===== config.mk =====
export PLATFORM = asap7
export DESIGN_NAME = fetch
export DESIGN_NICKNAME = d
export VERILOG_FILES = /design/src/rtl/fetch_pkg.sv /design/src/rtl/fetch_queue.sv /design/src/rtl/fetch.sv
export SDC_FILE = /design/constraint.sdc
export NUM_CORES = 1
export LEC_CHECK = 0
export BUFFER_PORTS_ARGS = -buffer_cell BUFx4_ASAP7_75t_R
export CAP_MARGIN = 20
export CORE_MARGIN = 1.5
export CORE_UTILIZATION = 60
export CORNER = BC
export DETAILED_ROUTE_END_ITERATION = 6
export PLACE_DENSITY = 0.86
export SYNTH_ARGS = -nofsm -noshare
export SYNTH_HDL_FRONTEND = slang
export SYNTH_SLANG_ARGS = --single-unit

===== constraint.sdc =====
# times in ps, capacitances in fF
create_clock -name clk -period 918 [get_ports clk]
set_input_delay 183.6 -clock clk [delete_from_list [all_inputs] [get_ports clk]]
set_output_delay 183.6 -clock clk [all_outputs]
set_load 5 [all_outputs]

===== src/rtl/fetch_pkg.sv =====
// Shared types and constants for the instruction fetch stage.
package fetch_pkg;

    typedef enum logic [0:0] {
        StBoot,
        StRun
    } fetch_state_e;

    localparam logic [31:0] RESET_PC_DEFAULT = 32'h0000_0000;
    localparam int unsigned INST_BYTES       = 4;

    typedef struct packed {
        logic [31:0] pc;
        logic [31:0] inst;
    } fetch_entry_t;

endpackage


===== src/rtl/fetch_queue.sv =====
// Small synchronous FIFO of {pc, inst} beats; flush wins over push.
module fetch_queue
    import fetch_pkg::*;
#(
    parameter int unsigned Depth = 2
) (
    input  logic                         clk_i,
    input  logic                         rst_i,
    input  logic                         push_i,
    input  fetch_entry_t                 push_data_i,
    input  logic                         pop_i,
    input  logic                         flush_i,
    output logic [$clog2(Depth+1)-1:0]   count_o,
    output fetch_entry_t                 head_o
);

    localparam int unsigned PtrW = (Depth > 1) ? $clog2(Depth) : 1;
    localparam int unsigned CntW = $clog2(Depth + 1);

    fetch_entry_t    mem_q [Depth];
    logic [PtrW-1:0] rd_ptr_q, rd_ptr_d;
    logic [PtrW-1:0] wr_ptr_q, wr_ptr_d;
    logic [CntW-1:0] count_q, count_d;

    function automatic logic [PtrW-1:0] ptr_inc(input logic [PtrW-1:0] p);
        return (32'(p) == Depth - 32'd1) ? '0 : p + PtrW'(1);
    endfunction

    always_comb begin
        rd_ptr_d = rd_ptr_q;
        wr_ptr_d = wr_ptr_q;
        count_d  = count_q;
        if (flush_i) begin
            rd_ptr_d = '0;
            wr_ptr_d = '0;
            count_d  = '0;
        end else begin
            if (push_i) wr_ptr_d = ptr_inc(wr_ptr_q);
            if (pop_i)  rd_ptr_d = ptr_inc(rd_ptr_q);
            count_d = count_q + CntW'(push_i) - CntW'(pop_i);
        end
    end

    always_ff @(posedge clk_i or posedge rst_i) begin
        if (rst_i) begin
            rd_ptr_q <= '0;
            wr_ptr_q <= '0;
            count_q  <= '0;
        end else begin
            rd_ptr_q <= rd_ptr_d;
            wr_ptr_q <= wr_ptr_d;
            count_q  <= count_d;
        end
    end

    always_ff @(posedge clk_i) begin
        if (push_i && !flush_i) mem_q[wr_ptr_q] <= push_data_i;
    end

    assign count_o = count_q;
    assign head_o  = mem_q[rd_ptr_q];

endmodule


===== src/rtl/fetch.sv =====
// Instruction fetch stage: owns the fetch PC, issues pipelined req/gnt/rvalid
// reads, buffers returned words and squashes wrong-path traffic on redirect.
module fetch
    import fetch_pkg::*;
#(
    parameter logic [31:0] RESET_PC        = RESET_PC_DEFAULT,
    parameter int unsigned MAX_OUTSTANDING = 2,
    parameter int unsigned QUEUE_DEPTH     = 2
) (
    input  logic        clk,
    input  logic        reset,
    input  logic        redirect_v_i,
    input  logic [31:0] redirect_pc_i,
    input  logic        hold_i,
    output logic        imem_req_o,
    output logic [31:0] imem_addr_o,
    input  logic        imem_gnt_i,
    input  logic        imem_rvalid_i,
    input  logic [31:0] imem_rdata_i,
    output logic [31:0] pc_o,
    output logic        inst_v_o,
    output logic [31:0] inst_o
);

    localparam int unsigned CntW = $clog2(QUEUE_DEPTH + 1);

    fetch_state_e    state_q, state_d;
    logic [31:0]     fetch_pc_q, fetch_pc_d;
    logic [31:0]     resp_pc_q, resp_pc_d;
    logic [2:0]      outst_q, outst_d;
    logic [2:0]      squash_q, squash_d;
    logic [31:0]     last_pc_q, last_pc_d;
    logic [31:0]     last_inst_q, last_inst_d;

    logic            run, redirect, fire, push, pop, q_nonempty;
    logic [31:0]     target, credit;
    logic [CntW-1:0] q_count;
    fetch_entry_t    q_head, push_data;
    logic            unused_pc_lsb;

    assign run           = (state_q == StRun);
    assign redirect      = run & redirect_v_i;
    assign target        = {redirect_pc_i[31:2], 2'b00};
    assign unused_pc_lsb = ^redirect_pc_i[1:0];
    assign q_nonempty    = (q_count != '0);

    // Live (non-squashed) in-flight words plus buffered words must fit the queue.
    assign credit     = 32'(outst_q) - 32'(squash_q) + 32'(q_count);
    assign imem_req_o = run & ~redirect_v_i & (32'(outst_q) < MAX_OUTSTANDING)
                        & (credit < QUEUE_DEPTH);
    assign imem_addr_o = fetch_pc_q;
    assign fire        = imem_req_o & imem_gnt_i;

    assign push      = imem_rvalid_i & (squash_q == '0) & ~redirect;
    assign push_data = '{pc: resp_pc_q, inst: imem_rdata_i};

    assign inst_v_o = q_nonempty & ~hold_i & ~redirect_v_i;
    assign pop      = inst_v_o;
    assign pc_o     = q_nonempty ? q_head.pc : last_pc_q;
    assign inst_o   = q_nonempty ? q_head.inst : last_inst_q;

    always_comb begin
        state_d     = StRun;
        fetch_pc_d  = fetch_pc_q;
        resp_pc_d   = resp_pc_q;
        last_pc_d   = last_pc_q;
        last_inst_d = last_inst_q;
        squash_d    = squash_q;
        outst_d     = outst_q + 3'(fire) - 3'(imem_rvalid_i);

        if (imem_rvalid_i && squash_q != '0) squash_d = squash_q - 3'd1;
        if (fire) fetch_pc_d = fetch_pc_q + INST_BYTES;
        if (push) resp_pc_d = resp_pc_q + INST_BYTES;
        if (pop) begin
            last_pc_d   = q_head.pc;
            last_inst_d = q_head.inst;
        end
        // Everything still in flight after this cycle belongs to the old path.
        if (redirect) begin
            squash_d   = outst_d;
            fetch_pc_d = target;
            resp_pc_d  = target;
        end
    end

    always_ff @(posedge clk or posedge reset) begin
        if (reset) begin
            state_q     <= StBoot;
            fetch_pc_q  <= RESET_PC;
            resp_pc_q   <= RESET_PC;
            outst_q     <= '0;
            squash_q    <= '0;
            last_pc_q   <= RESET_PC;
            last_inst_q <= '0;
        end else begin
            state_q     <= state_d;
            fetch_pc_q  <= fetch_pc_d;
            resp_pc_q   <= resp_pc_d;
            outst_q     <= outst_d;
            squash_q    <= squash_d;
            last_pc_q   <= last_pc_d;
            last_inst_q <= last_inst_d;
        end
    end

    fetch_queue #(
        .Depth(QUEUE_DEPTH)
    ) u_queue (
        .clk_i      (clk),
        .rst_i      (reset),
        .push_i     (push),
        .push_data_i(push_data),
        .pop_i      (pop),
        .flush_i    (redirect),
        .count_o    (q_count),
        .head_o     (q_head)
    );

    assert property (@(posedge clk) disable iff (reset) imem_rvalid_i |-> (outst_q != '0))
        else $error("fetch: rvalid with no outstanding request");

endmodule

==> results of run 1 <==
## power groups by stage
stage               logic [µW]  clock network, µW  registers (µW)
floorplan                  876                  0             842
global route              1150                388             864
CTS                       1100                376             853
detailed placement        1100                  0             864
finish                    1100                373             853
global placement          1080                  0             861
## logic make-up after synthesis
kind of cell | Yosys count | synth area share, %
flops | 257 | 46.1
compound gates | 401 | 20.9
simple gates | 467 | 22.3
buf+inv | 207 | 6.37
xor+xnor | 45 | 3.84
fa+ha+maj | 4 | 0.435
other cells | 2 | 0.0466
## cell usage in the layout (no fill, tap or decap), drive strengths merged
cell type	count
AO21	236
BUF	223
NOR2	170
TIEHI	134
DFFASRHQN	133
DFFHQN	124
INV	114
NAND2	103
OA21	98
AND2	76
AND3	46
AOI21	33
OR3	28
XNOR2	27
OR4	18
XOR2	18
OAI21	12
AND4	10
AO221	7
OA211	5
OR5	5
AO31	4
OR2	4
FA	4
TIELO	4
AND5	3
NOR3	3
AO32	3
OAI22	2
AOI221	1
NAND3	1
## registers in the layout (all words and copies together), names as in the netlist
signal	count
imem_addr_o	30
last_inst_q	32
last_pc_q	30
outst_q	3
resp_pc_q	30
run	1
squash_q	3
u_queue.count_o	2
u_queue.mem_q	124
u_queue.rd_ptr_q	1
u_queue.wr_ptr_q	1
## worst max path at each step
stage / from / endpoint / slack [ps] / cells after the start
2_1_floorplan: redirect_v_i / imem_req_o / 449 / 5
3_3_place_gp: redirect_v_i / imem_req_o / 381 / 6
3_5_place_dp: redirect_v_i / imem_req_o / 382 / 6
4_1_cts: squash_q[0] / imem_req_o / 359 / 8
5_1_grt: squash_q[0] / imem_req_o / 342 / 8
6_report: squash_q[0] / imem_req_o / 358 / 8
## metrics by stage
step	hold WS, ps	setup WS, ps	cell area (µm²)	utilization, %	std cells
after detailed placement	36.5	382	209	67.3	1725
after CTS	36.8	359	217	70.0	1779
after global placement	36.2	381	208	67.1	1722
after global routing	37.1	342	217	70.0	1779
after floorplan	35.5	449	194	-	1519
final	36.5	358	217	70.0	1779
## worst max-delay path, delay by kind of cell (launching register included)
family,cells,cell delay [ps]
fa+ha+maj,2,94
buf+inv,3,78
flops,1,55
simple gates,2,52
compound gates,1,20
## per-layer routing
metal,global-route usage (%),vias to the layer above
M6,0,0
M3,19.9,788
M1,-,4893
M4,3.05,101
M7,0,-
M5,1.65,0
M2,23.8,6982
## final cells by class
cell class                      instances  area (µm²)
Inverter                              111        4.90
Fill cell                            1510        93.0
Clock buffer                           51        8.00
Timing Repair Buffer                  172        18.0
Multi-Input combinational cell        917        89.3
Clock inverter                          3       0.262
Tie cell                              138        6.04
Tap cell                              130        3.79
Sequential cell                       257        86.6
==> metrics.yaml, run 1 <==
period_needed_ps: 560
cpPeakStageDelay_ps: 55
ff2ff_setup_slack_ps: 471
p_leak_uw: 0.121
nets: 1700
ir_worst_vdd_mv: 2.94
setup_viol: 0
p_sw_uw: 832
cts_buffer_depth: 3
seqPwrFrac_pct: 36.6
io_pins: 168
rsz0062_at_grt: "false"
internal-power_uw: 1500
fp.dieW_um: 20.7
path_cells: "INVx1 -> AND2x2 -> FAx1 -> FAx1 -> AND5x1 -> OAI21x1 -> INVx2 -> BUFx4"
via_count: 12800
cpMostUsedCell: "FAx1"
cp.arrival_ps: 376
max_freq_mhz: 1790
worst_clock_skew_ps: 6.28
cap_violations: 0
yosys-top-cells-area: "DFFASRHQNx1, DFFHQNx1, AO21x1"
firstDrtPassIters: 3
synth.yosys.seq_area_share_pct: 46.1
path_clk_slew_ps: 13
ff2ff_path_depth: 7
synth.most_common_cell: "AO21x1"
wl_per_cell_um: 2.02
cts_buffers: 29
slew_headroom_pct: 3.27
cts_resized: 0
setup_tns_ps: 0
m4_length_um: 439
min_to: "u_queue.mem_q[0][56]"
critPathCaptureType: "output pin"
start_kind: "flip-flop"
period_share_pct: 61.0
slew_violations: 0
worstSetupPathType: "reg2out"
area_growth_pct: 15.5
diodes: 0
r2r-end: "u_queue.mem_q[0][9]"
cts_setup_buffers: 0
overflow: 0
required_ps: 734
cts_sinks: 257
synth_top_area_cell: "DFFASRHQNx1"
tightest_slew_ps: 310
clock-root-buffer: "BUFx4"
dr_wl_m3_um: 1730
synthTopCellsByCount: "AO21x1, NOR2x1, DFFASRHQNx1"
drc: 0
routed.top_layer: "M5"
io_buffers: 161
drt-total-wl_um: 3600
grt_first_pass_wirelength_um: 5760
ys_async_sr_fraction_pct: 51.8
hpwl_um: 2500
slowest_stage: "DFFASRHQNx1"
synth_top_area_share_pct: 26.9
synth.distinct_cells: 35
grt_max_degree: 126
track_usage_pct: 9.90
grt_pass1_vias: 11600
place.gp.congestion: 0.535
hold_viol_final: 0
clk_latency_ps: 76
drtIter0Drc: 244
hp-class: "reg2reg"
status: "finished, final reports clean"
start_util_pct: 60.6
antenna_left: 0
synth_seq_cells: 257
die_height_um: 20.7
swShare_pct: 35.7
synth_top_flop_cell: "DFFASRHQNx1"
hold_start: "u_queue.mem_q[0][56]"
combPwrFrac_pct: 47.3
path_max_fanout: 17
design.core.area_um2: 310
p_total_uw: 2330
syn_avg_cell_area_um2: 0.136
min_path_cells: 1
r2r-start: "run"
pwr-share-clk_pct: 16.0
power.density_nw_per_um2: 10700
htreeDepth: 1
syn_inst: 1383
drt-m2-wl_um: 1340
row_count: 65
die_area_um2: 428
post_synth_instance_area_um2: 188
via_per_inst: 7.17
drive_gt1_share_pct: 28.3
yosysWarnings: 1
tritoncts: "done"
ctsHoldBuffers: 0
Power figures use the tool's default switching activity.
==> inputs of run 2 (changes only) <==
--- a/config.mk
+++ b/config.mk
@@ -8,10 +8,10 @@
 export BUFFER_PORTS_ARGS = -buffer_cell BUFx4_ASAP7_75t_R
 export CAP_MARGIN = 20
 export CORE_MARGIN = 1.5
-export CORE_UTILIZATION = 60
+export CORE_UTILIZATION = 53
 export CORNER = BC
 export DETAILED_ROUTE_END_ITERATION = 6
-export PLACE_DENSITY = 0.86
+export PLACE_DENSITY = 0.81
 export SYNTH_ARGS = -nofsm -noshare
 export SYNTH_HDL_FRONTEND = slang
 export SYNTH_SLANG_ARGS = --single-unit
==> constraint.sdc (replaced) <==
# times in ps, capacitances in fF
create_clock -name clk -period 470 [get_ports clk]
set_input_delay 94 -clock clk [delete_from_list [all_inputs] [get_ports clk]]
set_output_delay 94 -clock clk [all_outputs]
set_load 5 [all_outputs]
==> run 2 against run 1 <==
  * Die area increased by 11%
  * Critical path depth stayed put
  * Combinational power rose by 95%
  * Sequential power increased by 95%
  * Critical path type unchanged
  * Largest power group unchanged
==> metrics.yaml, run 2 (synthesis results as in run 1) <==
status: "finished, final reports clean"
slowest_stage: "DFFASRHQNx1"
grt_pass1_vias: 11500  # -0.88%
hpwl_um: 2600  # +4.1%
slew_violations: 0  # unchanged
ir_worst_vdd_mv: 5.50  # +87%
worstSetupPathType: "reg2out"
p_leak_uw: 0.120  # -0.71%
hold_viol_final: 0  # unchanged
cp.arrival_ps: 362  # -15 ps
grt_first_pass_wirelength_um: 5920  # +2.7%
tritoncts: "done"
slew_headroom_pct: 42.0  # +39 points
period_share_pct: 96.9
diodes: 0  # unchanged
rsz0062_at_grt: "false"
regMostFlops: "u_queue.mem_q"
reg_top3: "u_queue.mem_q (124), last_inst_q (32)"
place.gp.congestion: 0.552  # +3.2%
grt_max_degree: 85  # -33%
start_util_pct: 53.6  # -7.0 points
cts_buffer_depth: 3  # unchanged
worst_clock_skew_ps: 4.91  # -1.37 ps
wl_per_cell_um: 2.06  # +1.6%
cpMostUsedCell: "FAx1"
drive_gt1_share_pct: 28.4  # +0.10 points
row_count: 69  # +6.2%
cp_num_buf_inv: 3  # unchanged
drtIter0Drc: 289  # +18%
largest_reg_flops: 124  # unchanged
area_growth_pct: 15.4
drt-total-wl_um: 3690  # +2.6%
firstDrtPassIters: 3  # unchanged
hp-class: "in2reg"
setup_tns_ps: 0  # unchanged
power.density_nw_per_um2: 20600  # +92%
final_cell_mix: "AO21x1, NOR2x1, BUFx4, TIEHIx1, DFFASRHQNx1"
tightest_slew_ps: 186  # -124 ps
ctsHoldBuffers: 0  # unchanged
drc: 0  # unchanged
path_delay_family: "adder cells"
io_pins: 168  # unchanged
overflow: 0  # unchanged
grt-busiest-layer: "M2"
setup_viol: 0  # unchanged
cts_setup_buffers: 0  # unchanged
required_ps: 376  # -358 ps
m4_usage_pct: 3.25  # +0.20 points
max_freq_mhz: 2200
design.core.area_um2: 350  # +13%
fp.dieW_um: 21.8  # +5.5%
die_height_um: 21.8  # +5.5%
grt.m2_usage_pct: 22.6  # -1.2 points
fillers: 1781  # +18%
clk_latency_ps: 75  # about the same
antenna_left: 0  # unchanged
die_area_um2: 476  # +11%
critPathCaptureType: "output pin"
final_common_cell: "AO21x1"
nets: 1707  # +0.41%
path_max_fanout: 16  # -1
path_cells: "AND2x2 -> FAx1 -> FAx1 -> AND5x1 -> OAI21x1 -> INVx2 -> BUFx3 -> BUFx4"
cpPeakStageDelay_ps: 60  # +6 ps
instances_no_fill: 1795  # +0.90%
via_per_inst: 7.11  # -0.95%
htreeDepth: 1  # unchanged
cts_resized: 0  # unchanged
track_usage_pct: 9.14  # -0.76 points
clock-root-buffer: "BUFx4"
start_kind: "flip-flop"
cts_sinks: 257  # unchanged
period_needed_ps: 456
cap_violations: 0  # unchanged
io_buffers: 161  # unchanged
cts_buffers: 30  # +3.4%
dpl.cell_count: 1739  # +0.81%
globalRoutem3Util_pct: 17.6  # -2.2 points
path_clk_slew_ps: 12  # about the same
via_count: 12800  # -0.055%
[run 2: cell count changes in the layout (fill, tap and decap cells not counted), sizes merged]
cell,previous run,this run
BUF,223,227
INV,114,118
[run 2: worst register-to-register path: cells and delay by family (launching register included)]
family	cells	stage delay [ps]
AND/OR/NAND/NOR	4	90
adder cells (fa/ha/maj)	3	103
AO/OA/AOI/OAI	2	34
XOR/XNOR	3	75
buffers and inverters	1	10
flip-flops	1	60
[run 2: cell type report]
type | count | area (µm²) | area share [%]
sequential | 257 | 86.6 | 40.0
clock inverter | 7 | 0.394 | 0.182
inverter | 111 | 4.90 | 2.26
tie | 138 | 6.04 | 2.79
multi-input combinational | 917 | 89.3 | 41.2
timing repair buffer | 178 | 18.3 | 8.46
tap | 138 | 4.02 | 1.86
clock buffer | 49 | 7.04 | 3.25
[run 2: layer usage]
metal | wire (µm) | vias up
M1 | - | 4908
M2 | 1450 | 6975
M3 | 1700 | 775
M4 | 458 | 99
M5 | 84 | 0
M6 | 0 | 0
M7 | 0 | -
[run 2: final timing paths]
check | from | endpoint | slack, ps | cells past startpoint
max in group asynchronous | reset | imem_addr_o[6] | 313 | 3
worst min-delay path | imem_rvalid_i | squash_q[0] | 33 | 2
worst max register to register | outst_q[0] | squash_q[2] | 83 | 13
worst min register to register | u_queue.mem_q[0][49] | u_queue.mem_q[0][49] | 36 | 1
min in group asynchronous | reset | last_inst_q[24] | 54 | 2
worst max-delay path | outst_q[0] | imem_req_o | 14 | 8
[run 2: report_power, final]
group | internal, µW | total [µW] | switching (µW)
logic | 1100 | 2140 | 1050
registers | 1380 | 1660 | 277
clock network | 371 | 666 | 295
total | 2840 | 4470 | 1620
[run 2: per-stage QoR]
stage / utilization, % / instance area [µm²] / hold WS, ps / setup slack, ps / total power [µW]
after floorplan: - / 194 / 35.5 / 84.5 / 3350
after global placement: 59.8 / 209 / 36.2 / 80.6 / 3800
after detailed placement: 59.8 / 209 / 36.5 / 77.5 / 3820
after CTS: 61.9 / 217 / 30.5 / 4.29 / 4480
after global routing: 61.9 / 217 / 28.1 / 1.78 / 4620
final: 61.9 / 217 / 33.5 / 14.5 / 4470
==> inputs of run 3 (changes only) <==
--- a/config.mk
+++ b/config.mk
@@ -5,13 +5,14 @@
 export SDC_FILE = /design/constraint.sdc
 export NUM_CORES = 1
 export LEC_CHECK = 0
+export ABC_AREA = 1
 export BUFFER_PORTS_ARGS = -buffer_cell BUFx4_ASAP7_75t_R
 export CAP_MARGIN = 20
 export CORE_MARGIN = 1.5
-export CORE_UTILIZATION = 53
+export CORE_UTILIZATION = 54
 export CORNER = BC
 export DETAILED_ROUTE_END_ITERATION = 6
-export PLACE_DENSITY = 0.81
+export PLACE_DENSITY = 0.82
 export SYNTH_ARGS = -nofsm -noshare
 export SYNTH_HDL_FRONTEND = slang
 export SYNTH_SLANG_ARGS = --single-unit
==> run 3 against run 2 <==
  * Routed wire length grew 6.3%
  * Via count grew 8.1%
  * Clock power grew 3.5%
  * Critical path type unchanged
  * Worst hold slack lost 14 ps
  * Sequential share of layout area shrank 2.3 points
  * Critical path depth shrank 1
  * Maximum frequency grew 8.1%
  * Register-to-register slack lost 12 ps
  * Largest cell class unchanged
==> metrics.yaml, run 3 <==
status: "finished, final reports clean"
final_common_cell: "AO21x1"
regMostFlops: "u_queue.mem_q"
fillers: 1891  # +6.2%
via_per_inst: 7.02  # -1.2%
rsz0062_at_grt: "false"
synth_top_flop_cell: "DFFASRHQNx1"
required_ps: 376  # about the same
drc: 0  # unchanged
synth_top_area_share_pct: 25.1  # -1.8 points
crit_start: "outst_q[0]"
synth_top_area_cell: "DFFASRHQNx1"
post_synth_instance_area_um2: 201  # +7.0%
final_cell_mix: "AO21x1, BUFx4, NOR2x1, INVx1, NAND2x1"
worstSetupPathType: "reg2out"
die_area_um2: 497  # +4.3%
p_sw_uw: 1880  # +16%
setup_tns_ps: 0  # unchanged
crit_cells: 7  # -1
p_total_uw: 4910  # +9.9%
cts_resized: 0  # unchanged
largest_reg_flops: 124  # unchanged
cp.arrival_ps: 328  # -34 ps
instances_no_fill: 1963  # +9.4%
cap_violations: 0  # unchanged
cp_num_buf_inv: 2  # -1
cts_buffers: 30  # unchanged
die_height_um: 22.3  # +2.1%
drtIter0Drc: 427  # +48%
reg_top3: "u_queue.mem_q (124), last_inst_q (32)"
critPathCaptureType: "output pin"
synthTopCellsByCount: "AO21x1, NOR2x1, INVx1"
hp-class: "in2async"
synth.most_common_cell: "AO21x1"
hpwl_um: 2720  # +4.6%
syn_avg_cell_area_um2: 0.130  # -4.5%
grt_max_degree: 84  # -1.2%
design.core.area_um2: 363  # +3.8%
hold_ws_ps: 19.0  # -14.5 ps
antenna_left: 0  # unchanged
grt-busiest-layer: "M2"
power.density_nw_per_um2: 21300  # +3.5%
cpMostUsedCell: "FAx1"
path_delay_family: "adder cells"
start_kind: "flip-flop"
period_share_pct: 89.7  # -7.2 points
worst_clock_skew_ps: 4.80  # -0.116 ps
grt_first_pass_wirelength_um: 6350  # +7.2%
via_count: 13800  # +8.1%
hold_viol_final: 0  # unchanged
clk_latency_ps: 76  # about the same
firstDrtPassIters: 4  # +1
clock-root-buffer: "BUFx4"
slew_headroom_pct: 38.8  # -3.1 points
path_clk_slew_ps: 13  # about the same
path_max_fanout: 3  # -13
synth_xor_area_share_pct: 0.639  # -3.2 points
synth.distinct_cells: 36  # +2.9%
drive_gt1_share_pct: 29.5  # +1.1 points
cts_buffer_depth: 3  # unchanged
grt.m2_usage_pct: 23.7  # +1.1 points
drt-total-wl_um: 3930  # +6.3%
synth_seq_cells: 257  # unchanged
dpl.cell_count: 1907  # +9.7%
cpPeakStageDelay_ps: 51  # -10 ps
area_growth_pct: 14.5
diodes: 0  # unchanged
synth_comb_area_leader: "compound AO/OA/AOI/OAI gates"
cts_setup_buffers: 0  # unchanged
r2r-start: "outst_q[0]"
syn_inst: 1550  # +12%
slowest_stage: "DFFASRHQNx1"
setup_viol: 0  # unchanged
globalRoutem3Util_pct: 17.9  # +0.31 points
ir_worst_vdd_mv: 5.40  # -1.9%
start_util_pct: 55.3  # +1.7 points
yosysWarnings: 1  # unchanged
synth-compound-area-share_pct: 25.6  # +4.7 points
pwr-share-clk_pct: 14.0  # -0.9 points
wl_per_cell_um: 2.00  # -2.8%
io_pins: 168  # unchanged
yosys-top-cells-area: "DFFASRHQNx1, DFFHQNx1, AO21x1"
synthAdderAreaFrac_pct: 0.406  # -0.028 points
internal-power_uw: 3030  # +6.6%
seqPwrFrac_pct: 33.6  # -3.5 points
io_buffers: 161  # unchanged
p_leak_uw: 0.127  # +6.0%
tritoncts: "done"
overflow: 0  # unchanged
row_count: 70  # +1.4%
max_freq_mhz: 2370  # +8.1%
place.gp.congestion: 0.550  # -0.38%
track_usage_pct: 9.36  # +0.22 points
fp.dieW_um: 22.3  # +2.1%
ys_async_sr_fraction_pct: 51.8  # unchanged
m4_usage_pct: 2.73  # -0.53 points
period_needed_ps: 422  # -34.0 ps
slew_violations: 0  # unchanged
grt_pass1_vias: 12600  # +9.6%
cts_sinks: 257  # unchanged
synth-simple-area-share_pct: 22.9  # +0.60 points
synth.yosys.seq_area_share_pct: 43.1  # -3.0 points
ctsHoldBuffers: 0  # unchanged
path_cells: "INVx1 -> NOR2x1 -> FAx1 -> FAx1 -> AND5x1 -> AND2x2 -> BUFx4"
combPwrFrac_pct: 52.4  # +4.4 points
nets: 1873  # +9.7%
ff2ff_path_depth: 11  # -2
swShare_pct: 38.2  # +1.9 points
htreeDepth: 1  # unchanged
tightest_slew_ps: 196  # +9.98 ps
## run 3: changes by cell type after synthesis, moves of 13 or more
cell	before	now
NAND2x1	103	153
INVx1	110	156
OA21x2	98	142
OAI21x1	12	51
AND2x2	76	108
XNOR2x2	27	0
OR3x1	28	2
OR4x1	18	0
AOI21x1	33	50
BUFx2	94	81
## run 3: cell type report
cell class	instances	area (µm²)	share of cell area, %
Multi-Input combinational cell	1030	99.6	43.3
Sequential cell	257	86.6	37.6
Timing Repair Buffer	179	18.8	8.16
Clock buffer	52	7.36	3.20
Inverter	163	7.30	3.18
Tie cell	138	6.04	2.62
Tap cell	140	4.08	1.77
Clock inverter	4	0.321	0.139
## run 3: final timing paths
kind                            slack, ps                    to
max in group asynchronous             366                   run
worst min register to register         41       imem_addr_o[30]
min in group clk                       35  u_queue.mem_q[0][30]
worst max register to register         71           squash_q[1]
worst max-delay path                   48            imem_req_o
worst min-delay path                   19        last_inst_q[8]
## run 3: layer usage
layer  routed length, µm  share of wire, %
M7                     0                 0
M6                     0                 0
M4                   473                12
M3                  1810                46
M2                  1560                40
M5                    85               2.2
## run 3: logic make-up (layout without fill, tap and decap cells)
logic type | after synthesis | count (layout)
simple gates | 501 | 501
compound gates | 517 | 517
buf+inv | 261 | 398
fa+ha+maj | 4 | 4
other cells | 2 | 138
flops | 257 | 257
xor+xnor | 8 | 8
## run 3: power groups by stage
| stage | Combinational [µW] | Clock (µW) | Sequential (µW) |
|---|---|---|---|
| after floorplan | 2090 | 0 | 1630 |
| after global placement | 2550 | 0 | 1670 |
| after detailed placement | 2580 | 0 | 1670 |
| after CTS | 2590 | 694 | 1650 |
| after global routing | 2680 | 723 | 1670 |
| final | 2570 | 689 | 1650 |
## run 3: worst reg2reg max path, stage by stage (launching register included)
cell and delay [ps]:
DFFASRHQNx1 51, INVx1 17, NOR2x1 15, FAx1 50, FAx1 46, AND5x1 34, AND3x1 45, XOR2x2 37
NOR2x1 11, FAx1 40, AO32x1 29, AOI21x1 10
## run 3: metrics by stage
| step | setup WS [ps] | util, % | instance area, µm² |
|---|---|---|---|
| after floorplan | 105 | - | 207 |
| after global placement | 81.9 | 61.2 | 222 |
| after detailed placement | 76.4 | 61.2 | 222 |
| after CTS | 44.5 | 63.3 | 230 |
| after global routing | 32.3 | 63.3 | 230 |
| final | 48.5 | 63.3 | 230 |
